File: config.mk
export PLATFORM = asap7
export DESIGN_NAME = mult_div_fu
export DESIGN_NICKNAME = d
export VERILOG_FILES = /design/src/rtl/md_pkg.sv /design/src/rtl/md_divider.sv /design/src/rtl/mult_div_fu.sv
export SDC_FILE = /design/constraint.sdc
export NUM_CORES = 1
export LEC_CHECK = 0
export BUFFER_PORTS_ARGS = -buffer_cell BUFx2_ASAP7_75t_R
export CORE_UTILIZATION = 35
export CORNER = WC
export CTS_CLUSTER_DIAMETER = 15
export DETAILED_ROUTE_END_ITERATION = 7
export SYNTH_ARGS = -nofsm -noshare
export SYNTH_HDL_FRONTEND = slang
export SYNTH_SLANG_ARGS = --single-unit
export TNS_END_PERCENT = 1
File: constraint.sdc
# times in ps, capacitances in fF
create_clock -name clk -period 1350 [get_ports clk]
set_input_delay 67.5 -clock clk [delete_from_list [all_inputs] [get_ports clk]]
set_output_delay 67.5 -clock clk [all_outputs]
set_load 1 [all_outputs]
File: src/rtl/md_pkg.sv
`default_nettype none
// ============================================================================
// Module  : md_pkg
// Purpose : Shared types and constants for the RV32M multiply/divide unit.
//           md_op_e mirrors the RV32M funct3 encoding so the issued
//           instruction bits can be cast straight to an operation.
// Rev     : 1.0  initial release
// ============================================================================
package md_pkg;

  // funct3 encodings of the RV32M extension
  typedef enum logic [2:0] {
    MUL    = 3'd0,
    MULH   = 3'd1,
    MULHSU = 3'd2,
    MULHU  = 3'd3,
    DIV    = 3'd4,
    DIVU   = 3'd5,
    REM    = 3'd6,
    REMU   = 3'd7
  } md_op_e;

  typedef enum logic [1:0] {
    IDLE = 2'd0,
    BUSY = 2'd1,
    DONE = 2'd2
  } md_state_e;

  localparam int MD_ITERS = 32;

  // funct3[2] separates the divide family from the multiply family
  function automatic logic md_is_div(input md_op_e op);
    return op[2];
  endfunction

endpackage
`default_nettype wire

File: src/rtl/md_divider.sv
`default_nettype none
// ============================================================================
// Module  : md_divider
// Purpose : Unsigned radix-2 restoring divider datapath, one quotient bit
//           per enabled step. The outputs are the quotient/remainder as they
//           will be after the current step, so the controller can register
//           the final result on the same edge as the last iteration.
// Ports   : clk, rst        - clock, synchronous active-high clear
//           i_load          - capture dividend/divisor, clear remainder
//           i_step          - perform one restoring iteration
//           i_dividend      - unsigned dividend (magnitude)
//           i_divisor       - unsigned divisor (magnitude, non-zero)
//           o_quot_nxt      - quotient after the current step
//           o_rem_nxt       - remainder after the current step
// Rev     : 1.0  initial release
// ============================================================================
module md_divider (
  input  logic        clk,
  input  logic        rst,
  input  logic        i_load,
  input  logic        i_step,
  input  logic [31:0] i_dividend,
  input  logic [31:0] i_divisor,
  output logic [31:0] o_quot_nxt,
  output logic [31:0] o_rem_nxt
);

  // r_quot starts as the dividend; its MSB feeds the partial remainder
  // each step while the new quotient bit enters at the LSB.
  logic [31:0] r_quot;
  logic [31:0] r_rem;
  logic [31:0] r_divisor;

  logic [32:0] w_shift;
  logic        w_ge;

  always_comb begin
    w_shift    = {r_rem, r_quot[31]};
    w_ge       = (w_shift >= {1'b0, r_divisor});
    // r_rem < divisor holds throughout, so the restored value fits 32 bits
    o_rem_nxt  = w_ge ? 32'(w_shift - {1'b0, r_divisor}) : w_shift[31:0];
    o_quot_nxt = {r_quot[30:0], w_ge};
  end

  always_ff @(posedge clk) begin
    if (rst) begin
      r_quot    <= '0;
      r_rem     <= '0;
      r_divisor <= '0;
    end else if (i_load) begin
      r_quot    <= i_dividend;
      r_rem     <= '0;
      r_divisor <= i_divisor;
    end else if (i_step) begin
      r_quot    <= o_quot_nxt;
      r_rem     <= o_rem_nxt;
    end
  end

endmodule
`default_nettype wire

File: src/rtl/mult_div_fu.sv
`default_nettype none
// ============================================================================
// Module  : mult_div_fu
// Purpose : Iterative RV32M multiply/divide functional unit. Accepts one
//           issued op from the mult/div reservation station, computes it on
//           operand magnitudes and fixes the sign in the final step, then
//           broadcasts the result on its CDB lane with the ROB tag.
// Config  : MULT_DIV_FAST_MUL_EN - when defined, multiplies use a single
//           33x33 signed multiply registered in BUSY instead of the
//           32-iteration shift-add path. Division is unaffected.
// Ports   : clk, rst, flush  - clock, sync active-high reset, squash
//           issue_valid      - station issue, held until after resp
//           instr_in         - instruction (funct3 only)
//           tag_dest_in      - destination ROB tag
//           data_A_in/B_in   - rs1 / rs2 values
//           resp             - completion pulse back to the station
//           cdb_valid/tag/data - CDB broadcast lane
// Rev     : 1.0  initial release
// ============================================================================
module mult_div_fu #(
  parameter int ROB_DEPTH = 4
) (
  input  logic                         clk,
  input  logic                         rst,
  input  logic                         flush,
  input  logic                         issue_valid,
  input  logic [31:0]                  instr_in,
  input  logic [$clog2(ROB_DEPTH)-1:0] tag_dest_in,
  input  logic [31:0]                  data_A_in,
  input  logic [31:0]                  data_B_in,
  output logic                         resp,
  output logic                         cdb_valid,
  output logic [$clog2(ROB_DEPTH)-1:0] cdb_tag,
  output logic [31:0]                  cdb_data
);
  import md_pkg::*;

  md_state_e                    r_state;
  md_op_e                       r_op;
  logic [$clog2(ROB_DEPTH)-1:0] r_tag;
  logic [5:0]                   r_cnt;
  logic                         r_neg;
  logic                         r_special;
  logic [31:0]                  r_cdb_data;

  // ---------------- operand preparation at acceptance -----------------------
  md_op_e      w_op_in;
  logic        w_sa, w_sb, w_neg_in;
  logic [31:0] w_mag_a, w_mag_b;
  logic        w_div0, w_ovf;
  logic [31:0] w_spec_res;
  logic        w_accept;

  always_comb begin
    w_op_in  = md_op_e'(instr_in[14:12]);
    w_sa     = data_A_in[31] & (w_op_in == MULH || w_op_in == MULHSU ||
                                w_op_in == DIV  || w_op_in == REM);
    w_sb     = data_B_in[31] & (w_op_in == MULH || w_op_in == DIV ||
                                w_op_in == REM);
    w_mag_a  = w_sa ? (~data_A_in + 32'd1) : data_A_in;
    w_mag_b  = w_sb ? (~data_B_in + 32'd1) : data_B_in;
    // remainder follows the dividend's sign; everything else the XOR
    w_neg_in = (w_op_in == REM) ? w_sa : (w_sa ^ w_sb);

    w_div0   = md_is_div(w_op_in) && (data_B_in == 32'd0);
    w_ovf    = (w_op_in == DIV || w_op_in == REM) &&
               (data_A_in == 32'h8000_0000) && (data_B_in == 32'hFFFF_FFFF);
    if (w_div0)
      w_spec_res = instr_in[13] ? data_A_in : 32'hFFFF_FFFF;
    else if (w_ovf)
      w_spec_res = instr_in[13] ? 32'd0 : 32'h8000_0000;
    else
      w_spec_res = 32'd0;

    w_accept = (r_state == IDLE) && issue_valid;
  end

  logic w_last;
  assign w_last = (r_cnt == 6'(MD_ITERS - 1));

  // ---------------- divider ----------------------------------------------
  logic        w_div_clr;
  logic        w_div_step;
  logic [31:0] w_quot_nxt, w_rem_nxt;
  logic [31:0] w_div_sel, w_div_res;

  assign w_div_clr  = rst | flush;
  assign w_div_step = (r_state == BUSY) && !r_special && md_is_div(r_op);

  md_divider u_divider (
    .clk        (clk),
    .rst        (w_div_clr),
    .i_load     (w_accept),
    .i_step     (w_div_step),
    .i_dividend (w_mag_a),
    .i_divisor  (w_mag_b),
    .o_quot_nxt (w_quot_nxt),
    .o_rem_nxt  (w_rem_nxt)
  );

  always_comb begin
    w_div_sel = r_op[1] ? w_rem_nxt : w_quot_nxt;
    w_div_res = r_neg ? (~w_div_sel + 32'd1) : w_div_sel;
  end

  // ---------------- multiplier -------------------------------------------
`ifdef MULT_DIV_FAST_MUL_EN
  logic [31:0]        r_raw_a, r_raw_b;
  logic signed [32:0] w_fa, w_fb;
  logic signed [65:0] w_fast_prod;
  logic [31:0]        w_mul_res;

  always_comb begin
    // sign-extend only the operands the op treats as signed
    w_fa        = {(r_op == MULH || r_op == MULHSU) & r_raw_a[31], r_raw_a};
    w_fb        = {(r_op == MULH) & r_raw_b[31], r_raw_b};
    w_fast_prod = 66'(w_fa) * 66'(w_fb);
    w_mul_res   = (r_op == MUL) ? w_fast_prod[31:0] : w_fast_prod[63:32];
  end

  logic w_unused;
  assign w_unused = &{1'b0, instr_in[31:15], instr_in[11:0], w_fast_prod[65:64]};
`else
  // r_prod holds {partial sum, remaining multiplier bits}; each step adds
  // the multiplicand into the upper half on the LSB and shifts right.
  logic [31:0] r_mcand;
  logic [63:0] r_prod;
  logic [32:0] w_sum;
  logic [63:0] w_prod_nxt, w_prod_fin;
  logic [31:0] w_mul_res;

  always_comb begin
    w_sum      = {1'b0, r_prod[63:32]} + (r_prod[0] ? {1'b0, r_mcand} : 33'd0);
    w_prod_nxt = {w_sum, r_prod[31:1]};
    w_prod_fin = r_neg ? (~w_prod_nxt + 64'd1) : w_prod_nxt;
    w_mul_res  = (r_op == MUL) ? w_prod_fin[31:0] : w_prod_fin[63:32];
  end

  logic w_unused;
  assign w_unused = &{1'b0, instr_in[31:15], instr_in[11:0]};
`endif

  // ---------------- control FSM ------------------------------------------
  always_ff @(posedge clk) begin
    if (rst || flush) begin
      r_state    <= IDLE;
      r_op       <= MUL;
      r_tag      <= '0;
      r_cnt      <= '0;
      r_neg      <= 1'b0;
      r_special  <= 1'b0;
      r_cdb_data <= '0;
`ifdef MULT_DIV_FAST_MUL_EN
      r_raw_a    <= '0;
      r_raw_b    <= '0;
`else
      r_mcand    <= '0;
      r_prod     <= '0;
`endif
    end else begin
      case (r_state)
        IDLE: begin
          if (issue_valid) begin
            r_state    <= BUSY;
            r_op       <= w_op_in;
            r_tag      <= tag_dest_in;
            r_cnt      <= '0;
            r_neg      <= w_neg_in;
            r_special  <= w_div0 | w_ovf;
            // special-case result is known now; BUSY just waits one cycle
            r_cdb_data <= w_spec_res;
`ifdef MULT_DIV_FAST_MUL_EN
            r_raw_a    <= data_A_in;
            r_raw_b    <= data_B_in;
`else
            r_mcand    <= w_mag_a;
            r_prod     <= {32'd0, w_mag_b};
`endif
          end
        end
        BUSY: begin
          if (r_special) begin
            r_state <= DONE;
          end else if (!md_is_div(r_op)) begin
`ifdef MULT_DIV_FAST_MUL_EN
            r_cdb_data <= w_mul_res;
            r_state    <= DONE;
`else
            r_prod <= w_prod_nxt;
            r_cnt  <= r_cnt + 6'd1;
            if (w_last) begin
              r_cdb_data <= w_mul_res;
              r_state    <= DONE;
            end
`endif
          end else begin
            r_cnt <= r_cnt + 6'd1;
            if (w_last) begin
              r_cdb_data <= w_div_res;
              r_state    <= DONE;
            end
          end
        end
        // the station still holds issue_valid here, so it is ignored
        DONE:    r_state <= IDLE;
        default: r_state <= IDLE;
      endcase
    end
  end

  assign resp      = (r_state == DONE) && !flush;
  assign cdb_valid = (r_state == DONE) && !flush;
  assign cdb_tag   = r_tag;
  assign cdb_data  = r_cdb_data;

endmodule
`default_nettype wire

======== After elaboration in Yosys (flattened, before gate mapping) ========
Cells that the tools add are included.
operators by class
  bitwise logic cells ..................... 9
  mux-type cells .......................... 32
  add/sub/neg operators ................... 7
  reductions and logical operators ........ 27
  eq/ne operators ......................... 14
  $lt $le $gt $ge ......................... 1
operators by type and width
  cell                                            number
  two-way mux 32 bit                              18
  two-way mux 64 bit                              4
  one-hot mux 64 bit (2 select lines)             1
  adder 32 x 1 -> 32 bit (second input constant)  3
  NOT 32 bit                                      3
  adder 64 x 1 -> 64 bit (second input constant)  1
  == test 32 bit (second input constant)          2
  NOT 64 bit                                      1
  one-hot mux 32 bit (2 select lines)             1
  adder 32 x 32 -> 33 bit                         1
  >= comparator 33 x 32 -> 1 bit                  1
  zero test 32 bit                                1
  subtractor 32 bit                               1
  two-way mux 6 bit                               2
  one-hot mux 6 bit (2 select lines)              1
  inequality test 2 bit (second input constant)   4
  AND reduction 4 bit                             2
  logical AND 1 bit                               7
  logical OR 1 bit                                7
  adder 6 x 1 -> 6 bit (second input constant)    1
  == test 3 bit (second input constant)           2
  == test 6 x 5 -> 1 bit (second input constant)  1
  two-way mux 2 bit                               3
  one-hot mux 2 bit (2 select lines)              1
  other kinds (16)                                21
word-level totals
  output and inout port bits .............. 36
  input bits .............................. 102
  word-level logic and storage cells ...... 102
  register bits ........................... 239

======== Longest topological paths before layout ========
Gate-level depths: netlist (run 1).
  depth in word-level cells ............... 10
  depth in mapped cells ................... 24

======== Modules after synthesis ========
A second synthesis (run 1) with hierarchy kept.
unflattened totals
  cells, all modules ...................... 3011
  area total of the unflattened synthesis .. 353.857 sq um
by module, submodules not included
  module       cells an instance  area an instance (sq um)  instances
  mult_div_fu  2015               236.750                   1
  md_divider   996                117.107                   1

======== Least setup slack after synthesis (run 1) ========
No wires, ideal clock.
  kind .................................... register -> register
  from .................................... reg r_prod[0]
  to ...................................... reg r_cdb_data[31], in the netlist cdb_data[31]
  arrival time ............................ 1183.3 ps
  stages on the path, launching flop included .. 22
  setup slack ............................. 158.3 ps
  required time ........................... 1341.5 ps
  library setup time ...................... 8.5 ps
  clock period less this slack ............ 1191.7 ps
  path through ............................ DFFHQNx1 BUFx2 BUFx2 BUFx3 BUFx2 BUFx2 BUFx2 NOR2x1 FAx1 AND4x1 AND4x1 AND3x1 AND4x1 AND5x1 AO21x1 AND2x2 AND3x1 OA21x2 XOR2x2 OA211x2 AO32x1 BUFx2
on the way
  longest elaborated chain between the ends .. 10
RTL lines
  item                                     line                text
  from (decl)                              mult_div_fu.sv:127  logic [63:0] r_prod;
  from (signal assigned)                   mult_div_fu.sv:177  r_prod <= {32'd0, w_mag_b};
  from (signal assigned)                   mult_div_fu.sv:189  r_prod <= w_prod_nxt;
  two-way mux 32 bit (*)                   mult_div_fu.sv:133  w_sum = {1'b0, r_prod[63:32]} + (r_prod[0] ? {1'b0, r_mcand} : 33'd0);
  adder 32 x 32 -> 33 bit (*)              mult_div_fu.sv:133
  NOT 64 bit                               mult_div_fu.sv:135  w_prod_fin = r_neg ? (~w_prod_nxt + 64'd1) : w_prod_nxt;
  adder 64 x 1 -> 64 bit                   mult_div_fu.sv:135
  two-way mux 64 bit (*)                   mult_div_fu.sv:135
  two-way mux 32 bit (*)                   mult_div_fu.sv:136  w_mul_res = (r_op == MUL) ? w_prod_fin[31:0] : w_prod_fin[63:32];
  two-way mux 32 bit (*)                   mult_div_fu.sv:191  if (w_last) begin
  two-way mux 32 bit (*)                   mult_div_fu.sv:184  end else if (!md_is_div(r_op)) begin
  two-way mux 32 bit (*)                   mult_div_fu.sv:182  if (r_special) begin
  one-hot mux 32 bit (2 select lines) (*)  mult_div_fu.sv:161  case (r_state)
  to (signal assigned)                     mult_div_fu.sv:171  r_cdb_data <= w_spec_res;
  to (signal assigned)                     mult_div_fu.sv:192  r_cdb_data <= w_mul_res;
  to (signal assigned)                     mult_div_fu.sv:199  r_cdb_data <= w_div_res;
  to (decl)                                mult_div_fu.sv:44   logic [31:0] r_cdb_data;
Every way passes the cells marked *; elsewhere a longest branch is shown, timed or not. The select of a mux whose other input is x is not followed.
A chain may end at the register's enable or synchronous reset.

======== Worst setup path in the final report (run 1) ========
  from .................................... reg u_divider.r_quot[31]
  to ...................................... reg r_cdb_data[22], in the netlist cdb_data[22]
on the way
  longest elaborated chain between the ends .. 10
RTL lines
  item                                                                 line                                text
  from (decl)                                                          md_divider.sv:30                    logic [31:0] r_quot;
  from (signal assigned)                                               md_divider.sv:51                    r_quot <= i_dividend;
  from (signal assigned)                                               md_divider.sv:55                    r_quot <= o_quot_nxt;
  subtractor 32 bit or >= comparator 33 x 32 -> 1 bit (tied branches)  md_divider.sv:41, md_divider.sv:39
  two-way mux 32 bit                                                   md_divider.sv:41                    o_rem_nxt = w_ge ? 32'(w_shift - {1'b0, r_divisor}) : w_shift[31:0];
  two-way mux 32 bit (*)                                               mult_div_fu.sv:102                  w_div_sel = r_op[1] ? w_rem_nxt : w_quot_nxt;
  NOT 32 bit                                                           mult_div_fu.sv:103                  w_div_res = r_neg ? (~w_div_sel + 32'd1) : w_div_sel;
  adder 32 x 1 -> 32 bit                                               mult_div_fu.sv:103
  two-way mux 32 bit (*)                                               mult_div_fu.sv:103
  two-way mux 32 bit (*)                                               mult_div_fu.sv:198                  if (w_last) begin
  two-way mux 32 bit (*)                                               mult_div_fu.sv:184
  two-way mux 32 bit (*)                                               mult_div_fu.sv:182
  one-hot mux 32 bit (2 select lines) (*)                              mult_div_fu.sv:161
Marks and branches as above.

==> results of run 1 <==
-- worst max-delay path: cells and delay by family, from the launching register on --
family | cells | cell delay, ps
XOR/XNOR | 1 | 48
flip-flops | 1 | 123
AND/OR/NAND/NOR | 2 | 130
buffers and inverters | 1 | 112
AO/OA/AOI/OAI | 10 | 666
-- power by group through the flow --
stage                     Clock [W]  Sequential, W  Combinational, W
after floorplan                   0       0.000184          0.000128
after global placement            0       0.000189          0.000147
after detailed placement          0       0.000188          0.000147
after CTS                  0.000161       0.000183          0.000147
after global routing       0.000167       0.000184          0.000154
final                      0.000161       0.000183          0.000148
-- routing by layer --
metal / part of all wire / GRT usage
M7: 0 / 0
M6: 0 / 0
M5: 0.026 / 0.0171
M4: 0.10 / 0.0319
M3: 0.47 / 0.197
M2: 0.41 / 0.247
-- repair_timing --
action / CTS / global route
hold endpoints to repair: 1 / 0
gates resized for setup: 0 / 0
setup buffers: 0 / 0
hold buffers: 1 / 0
-- cell usage in the layout, fill, tap and decap left out, types with 50 or more instances in the layout --
cell type	synthesis	final
OA21x2	154	154
INVx1	180	178
BUFx2	279	132
AO21x1	215	214
AND3x1	126	126
XNOR2x2	184	184
NOR2x1	85	85
DFFHQNx1	239	236
OR2x2	116	116
NAND2x1	161	161
OA211x2	170	170
AOI21x1	50	50
OAI22x1	57	57
AND4x1	52	52
AOI211x1	66	66
XOR2x2	100	100
OR3x1	87	87
AND2x2	170	170
-- cells by family after synthesis --
kind of cell / synth area share
compound gates: 0.332
simple gates: 0.241
buf+inv: 0.0829
xor+xnor: 0.132
flops: 0.202
fa+ha+maj: 0.00994
-- how the worst max path moves through the flow --
stage / depth (start not counted) / slack (ps) / from / endpoint
6_report: 14 / 241 / u_divider.r_quot[31] / cdb_data[22]
5_1_grt: 15 / 223 / u_divider.r_divisor[13] / cdb_data[22]
4_1_cts: 14 / 264 / u_divider.r_quot[31] / cdb_data[27]
3_5_place_dp: 14 / 272 / u_divider.r_quot[31] / cdb_data[31]
3_3_place_gp: 14 / 274 / u_divider.r_quot[31] / cdb_data[22]
2_1_floorplan: 21 / 158 / r_prod[0] / cdb_data[31]
-- registers in the layout, summed over array words and instances (netlist names) --
name,flops
r_prod,64
r_neg,1
u_divider.r_rem,32
r_state,2
u_divider.r_quot,32
r_op,3
cdb_tag,2
u_divider.r_divisor,32
r_special,1
r_mcand,32
cdb_data,32
r_cnt,6
-- area by class of cell --
type	count	area share
repair buffers	144	0.0311
clock inverters	3	0.000622
flip-flops and latches	239	0.199
inverters	180	0.0225
multi-input cells	2138	0.701
clock buffers	29	0.0219
well taps	288	0.0239
-- per-stage QoR --
stage	worst slack [ps]	total power, W	hold slack [ps]
finish	241	0.000492	8.49
global route	223	0.000504	1.69
CTS	264	0.000492	3.88
detailed placement	272	0.000335	91.8
global placement	274	0.000335	91.6
floorplan	158	0.000312	84.9
==> impl_results.md, run 1 <==
- Net Sw Frac: 0.309
- DP Area: 343 um^2
- Total CTS buffers: 18
- Die extent in x: 33.4 um
- Reg2reg setup slack: 241 ps
- Max-slew violations: 0
- Residual DRC: 0
- CP Capture Type: flip-flop
- Syn nets: 2944
- Clock power frac: 0.326
- Syn Area/Cell: 0.121 um^2
- Crit path cell chain: OA211x2 -> AOI221x1 -> AO221x1 -> AO22x1 -> AO211x2 -> BUFx3 -> AND2x2 -> AOI221x1 -> AND2x2 -> AO21x1 -> OA211x2 -> XNOR2x2 -> OA211x2 -> OA21x2
- Largest net degree at the start of global routing: 88
- Max FO, Critical Path: 32
- M4 WL post-DR: 998 um
- Beginning of the worst hold path: data_A_in[0]
- Cells after synthesis: 2840
- R2R Path End: cdb_data[22]
- Arr. time, crit path: 1223 ps
- Max cap viols: 0
- Vias in the first global route: 22517
- Starting density of the core: 0.354
- CP required: 1464 ps
- Largest area contributor in the netlist: DFFHQNx1
- DRT antenna net count: 0
- Fin crit share: 0.822
- Sequential share of power: 0.372
- FP Rows: 115
- Clock Path Buffers: 3
- Die area: 0.00111 mm^2
- Synth Warn #: 1
- Critical path's slowest cell: DFFHQNx1
- Total wire length: 9.81 mm
- Worst vdd ir: 697 uV
- First-pass GRT wire length: 14.0 mm
- GPL Wtd Cong: 0.634
- DR WL/cell: 3.25 um
- Clk root buf: BUFx8
- Status: completed
- Fin. Hold Viols: 0
- Number of port buffers: 108
- Area occupied by multi-input gates: 246 um^2
- Gate power share: 0.301
- Post-synth cell types: 38
- Number of clock sinks: 239
- Wire length on M3: 4.58 mm
- Final setup viols: 0
- Avg Vias per Cell: 8.80
- Clk Latency, worst-skew pair: 130 ps
- Vias: 26590
- Synthesized area: 345 um^2
- Wire length on M2: 3.98 mm
- CP startpoint kind: flip-flop
- Cell Count Post-Placement: 2988
- Non-filler cells, final: 3021
- # H-tree levels: 1
- Final Instance Area: 351 um^2
- Achievable frequency: 0.901 GHz
- #FFs+latches synth: 239
- Final nets: 2825
- Setup_tns: 0 ps
- Async SR Flop Fraction: 0
- DP HPWL: 7.55 mm
- Hold path endpoint: r_mcand[0]
- Most frequent cell after synthesis: BUFx2
- Core area: 972 um^2
- Post-synth top area share: 0.202
- Cell types with the highest counts after synthesis: BUFx2 (279), DFFHQNx1 (239), AO21x1 (215), XNOR2x2 (184), INVx1 (180)
- Fraction of layout cells with a size suffix above 1: 0.425
- Power Dens Cells: 1400 mW/mm^2
- Area contributors post-synth: DFFHQNx1 (20%), XNOR2x2 (8.6%), BUFx2 (5.9%), OA211x2 (5.8%), AO21x1 (5.5%)
- P_sw: 0.000152 W
- P&R area growth vs syn: 1.93%
- CTS clk-pin slew, worst paths: 24 ps
- Prevailing post-synth register cell: DFFHQNx1
- RSZ-0062 raised after global routing: no
- Diode count: 0
- DRT iter0 DRCs: 695
- IO Count: 138
- CTS tree: built
- Sequential cell area: 69.8 um^2
- Total track usage: 0.101
- Leak pwr: 4630 nW
- R2R cell count: 14
- Max stage delay on crit path: 123 ps
- Pint: 0.000336 W
- Type of the worst setup path: reg -> reg
- Critical Path Most Common Cell: OA211x2
- Die Height: 33.4 um
- Clk_skew: 14.0 ps
- Fillers: 4777
- Slew HR: 0.0989
- Worst Hold Class: in -> reg
- Number of detailed-route iterations in the first pass: 4
- Hold Crit Depth: 2
- Worst reg2reg startpoint: u_divider.r_quot[31]
- Grt total ovfl: 0
- Final core utilization: 0.361
- Actual slew at the worst max-slew pin: 288 ps
- Final worst path period need: 1109 ps
- Post-synthesis sequential area ratio: 0.202
No activity file was read; power rests on OpenSTA's default activity.
==> run 2, diff against run 1 <==
==> constraint.sdc (replaced) <==
# times in ps, capacitances in fF
create_clock -name clk -period 920 [get_ports clk]
set_input_delay 46 -clock clk [delete_from_list [all_inputs] [get_ports clk]]
set_output_delay 46 -clock clk [all_outputs]
set_load 1 [all_outputs]
==> impl_results.md, run 2 (synthesized netlist as in run 1, its figures left out) <==
- CP Capture Type: flip-flop (unchanged)
- DP Worst Slack: -23.7 ps (was 272 ps)
- Diode count: 0 (unchanged)
- Clk root buf: BUFx8 (unchanged)
- Core area: 972 um^2 (unchanged)
- Vias: 28400 (was 26590)
- IO Count: 138 (unchanged)
- Worst vdd ir: 1060 uV (was 697 uV)
- Fin. Hold Viols: 0 (unchanged)
- CP startpoint kind: flip-flop (unchanged)
- Cell Count Post-Placement: 3286 (was 2988)
- Hold Crit Depth: 4 (was 2)
- Max FO, Critical Path: 7 (was 32)
- M2 Usage GRT: 0.259 (was 0.247)
- Largest net degree at the start of global routing: 84 (was 88)
- Die extent in x: 33.4 um (unchanged)
- Sequential share of power: 0.350 (was 0.372)
- Max reg flops: 64 (unchanged)
- Worst reg2reg startpoint: u_divider.r_rem[3] (was u_divider.r_quot[31])
- Avg Vias per Cell: 8.49 (was 8.80)
- Clock Path Buffers: 3 (unchanged)
- Grt M3 use: 0.211 (was 0.197)
- Number of clock sinks: 239 (unchanged)
- CTS tree: built (unchanged)
- DP Area: 366 um^2 (was 343 um^2)
- Net Sw Frac: 0.313 (was 0.309)
- Slew HR: 0.0165 (was 0.0989)
- Total wire length: 10.2 mm (was 9.81 mm)
- Most common cell after layout, fill and taps aside: BUFx2 (was DFFHQNx1)
- DP HPWL: 7.97 mm (was 7.55 mm)
- R2R cell count: 16 (was 14)
- GPL Wtd Cong: 0.628 (was 0.634)
- Total track usage: 0.106 (was 0.101)
- Gate power share: 0.326 (was 0.301)
- Starting density of the core: 0.354 (unchanged)
- Fraction of layout cells with a size suffix above 1: 0.496 (was 0.425)
- First-pass GRT wire length: 14.7 mm (was 14.0 mm)
- Setup WS post-layout: -18.3 ps (was 241 ps)
- # H-tree levels: 1 (unchanged)
- Clk_skew: 13.5 ps (was 14.0 ps)
- Achievable frequency: 1.07 GHz (was 0.901 GHz)
- Die Height: 33.4 um (unchanged)
- Vias in the first global route: 24100 (was 22517)
- Final worst path period need: 938 ps (was 1109 ps)
- WHS: 4.97 ps (was 8.49 ps)
- Clock power frac: 0.324 (was 0.326)
- Fin crit share: 1.02 (was 0.822)
- Grt peak-use layer: M2 (unchanged)
- DRT iter0 DRCs: 742 (was 695)
- Max-slew violations: 0 (unchanged)
- Reg2reg setup slack: -18 ps (was 241 ps)
- P_sw: 0.000236 W (was 0.000152 W)
- Reg with most FFs: r_prod (unchanged)
- Final setup viols: 17 (was 0)
- Die area: 0.00111 mm^2 (unchanged)
- Beginning of the worst hold path: data_A_in[11] (was data_A_in[0])
- Power Dens Cells: 1980 mW/mm^2 (was 1400 mW/mm^2)
- Type of the worst setup path: reg -> reg (unchanged)
- Final nets: 3150 (was 2825)
- Most frequent cells in the layout: BUFx2 (421), DFFHQNx1 (236), AO21x1 (211) (was DFFHQNx1 (236), AO21x1 (214), XNOR2x2 (184))
- Non-filler cells, final: 3346 (was 3021)
- Pint: 0.000512 W (was 0.000336 W)
- Clk Latency, worst-skew pair: 131 ps (was 130 ps)
- Worst Hold Class: in -> reg (unchanged)
- GR Layer Usage M4: 0.0266 (was 0.0319)
- FP Rows: 115 (unchanged)
- DR WL/cell: 3.06 um (was 3.25 um)
- CTS clk-pin slew, worst paths: 22 ps (was 24 ps)
- Residual DRC: 0 (unchanged)
- Total CTS buffers: 18 (unchanged)
- Number of detailed-route iterations in the first pass: 4 (unchanged)
- Number of port buffers: 108 (unchanged)
- Status: finished with violations (was completed)
- CP required: 1036 ps (was 1464 ps)
- Leak pwr: 5270 nW (was 4630 nW)
- P&R area growth vs syn: 10.3% (was 1.93%)
- Max cap viols: 0 (unchanged)
- Arr. time, crit path: 1054 ps (was 1223 ps)
- Final Instance Area: 380 um^2 (was 351 um^2)
- Hold path endpoint: r_mcand[11] (was r_mcand[0])
- Grt total ovfl: 0 (unchanged)
- Actual slew at the worst max-slew pin: 315 ps (was 288 ps)
- DRT antenna net count: 0 (unchanged)
- RSZ-0062 raised after global routing: yes (was no)
- R2R Path End: cdb_data[22] (unchanged)
- Failing checks: negative setup slack
## run 2: cell count changes in the layout (fill, tap and decap cells not counted), sizes merged
cell | before | now
BUF | 173 | 495
INV | 183 | 185
CKINVDC | 0 | 1
## run 2: timing repair
| item | in CTS | in global routing |
|---|---|---|
| hold buffers | 5 | 0 |
| setup buffers | 9 | 12 |
| endpoints found under the hold margin | 5 | 0 |
| resized for setup | 20 | 41 |
| endpoints found under the setup margin | 17 | 24 |
| cloned | 0 | 2 |
| pin swaps | 8 | 34 |
## run 2: how the worst max path moves through the flow
stage,start,to,cells past startpoint
global placement,r_prod[0],cdb_data[27],17
CTS,r_prod[0],cdb_data[25],19
global route,u_divider.r_rem[3],cdb_data[12],16
detailed placement,r_prod[0],cdb_data[27],17
finish,u_divider.r_rem[3],cdb_data[22],16
floorplan,r_prod[0],cdb_data[21],21
## run 2: cell type report
type	instances	area, um^2
clock buffers	26	7.61
multi-input cells	2138	249
repair buffers	469	36.8
inverters	180	7.92
fillers	4923	592
clock inverters	6	0.773
flip-flops and latches	239	69.8
well taps	288	8.40
## run 2: routing by layer
metal | up-vias | wire, um | part of all wire
M1 | 10533 | - | -
M2 | 16037 | 4090 | 0.40
M3 | 1690 | 4800 | 0.47
M4 | 134 | 1060 | 0.10
M5 | 4 | 264 | 0.026
M6 | 2 | 10 | 0.00098
M7 | - | 0 | 0
## run 2: power by group through the flow
stage / registers (W) / clock network [W] / logic, W
global placement: 0.000271 / 0 / 0.000236
CTS: 0.000263 / 0.000245 / 0.000238
floorplan: 0.000269 / 0 / 0.000188
global route: 0.000264 / 0.000252 / 0.000253
detailed placement: 0.000271 / 0 / 0.000236
finish: 0.000263 / 0.000244 / 0.000245
## run 2: through the flow
step                      utilization  power (W)  TNS (ps)
after floorplan                     -   0.000457      -757
after global placement          0.377   0.000507     -76.5
after detailed placement        0.377   0.000507     -99.0
after CTS                       0.388   0.000747     -8.50
after global routing            0.391   0.000769      -429
final                           0.391   0.000753      -148
## run 2: critical path, stage by stage (launching register included)
cell      delay (ps)
DFFHQNx1          98
XNOR2x2           56
AND4x2            62
AND4x1            58
AND3x1            48
OA31x2            50
AO211x2           69
BUFx6f            47
AND3x4            41
OA31x2            48
AND4x1            62
BUFx3             34
AO31x2            36
OA211x2           53
XNOR2x2           62
OA211x2           51
OA21x2            38
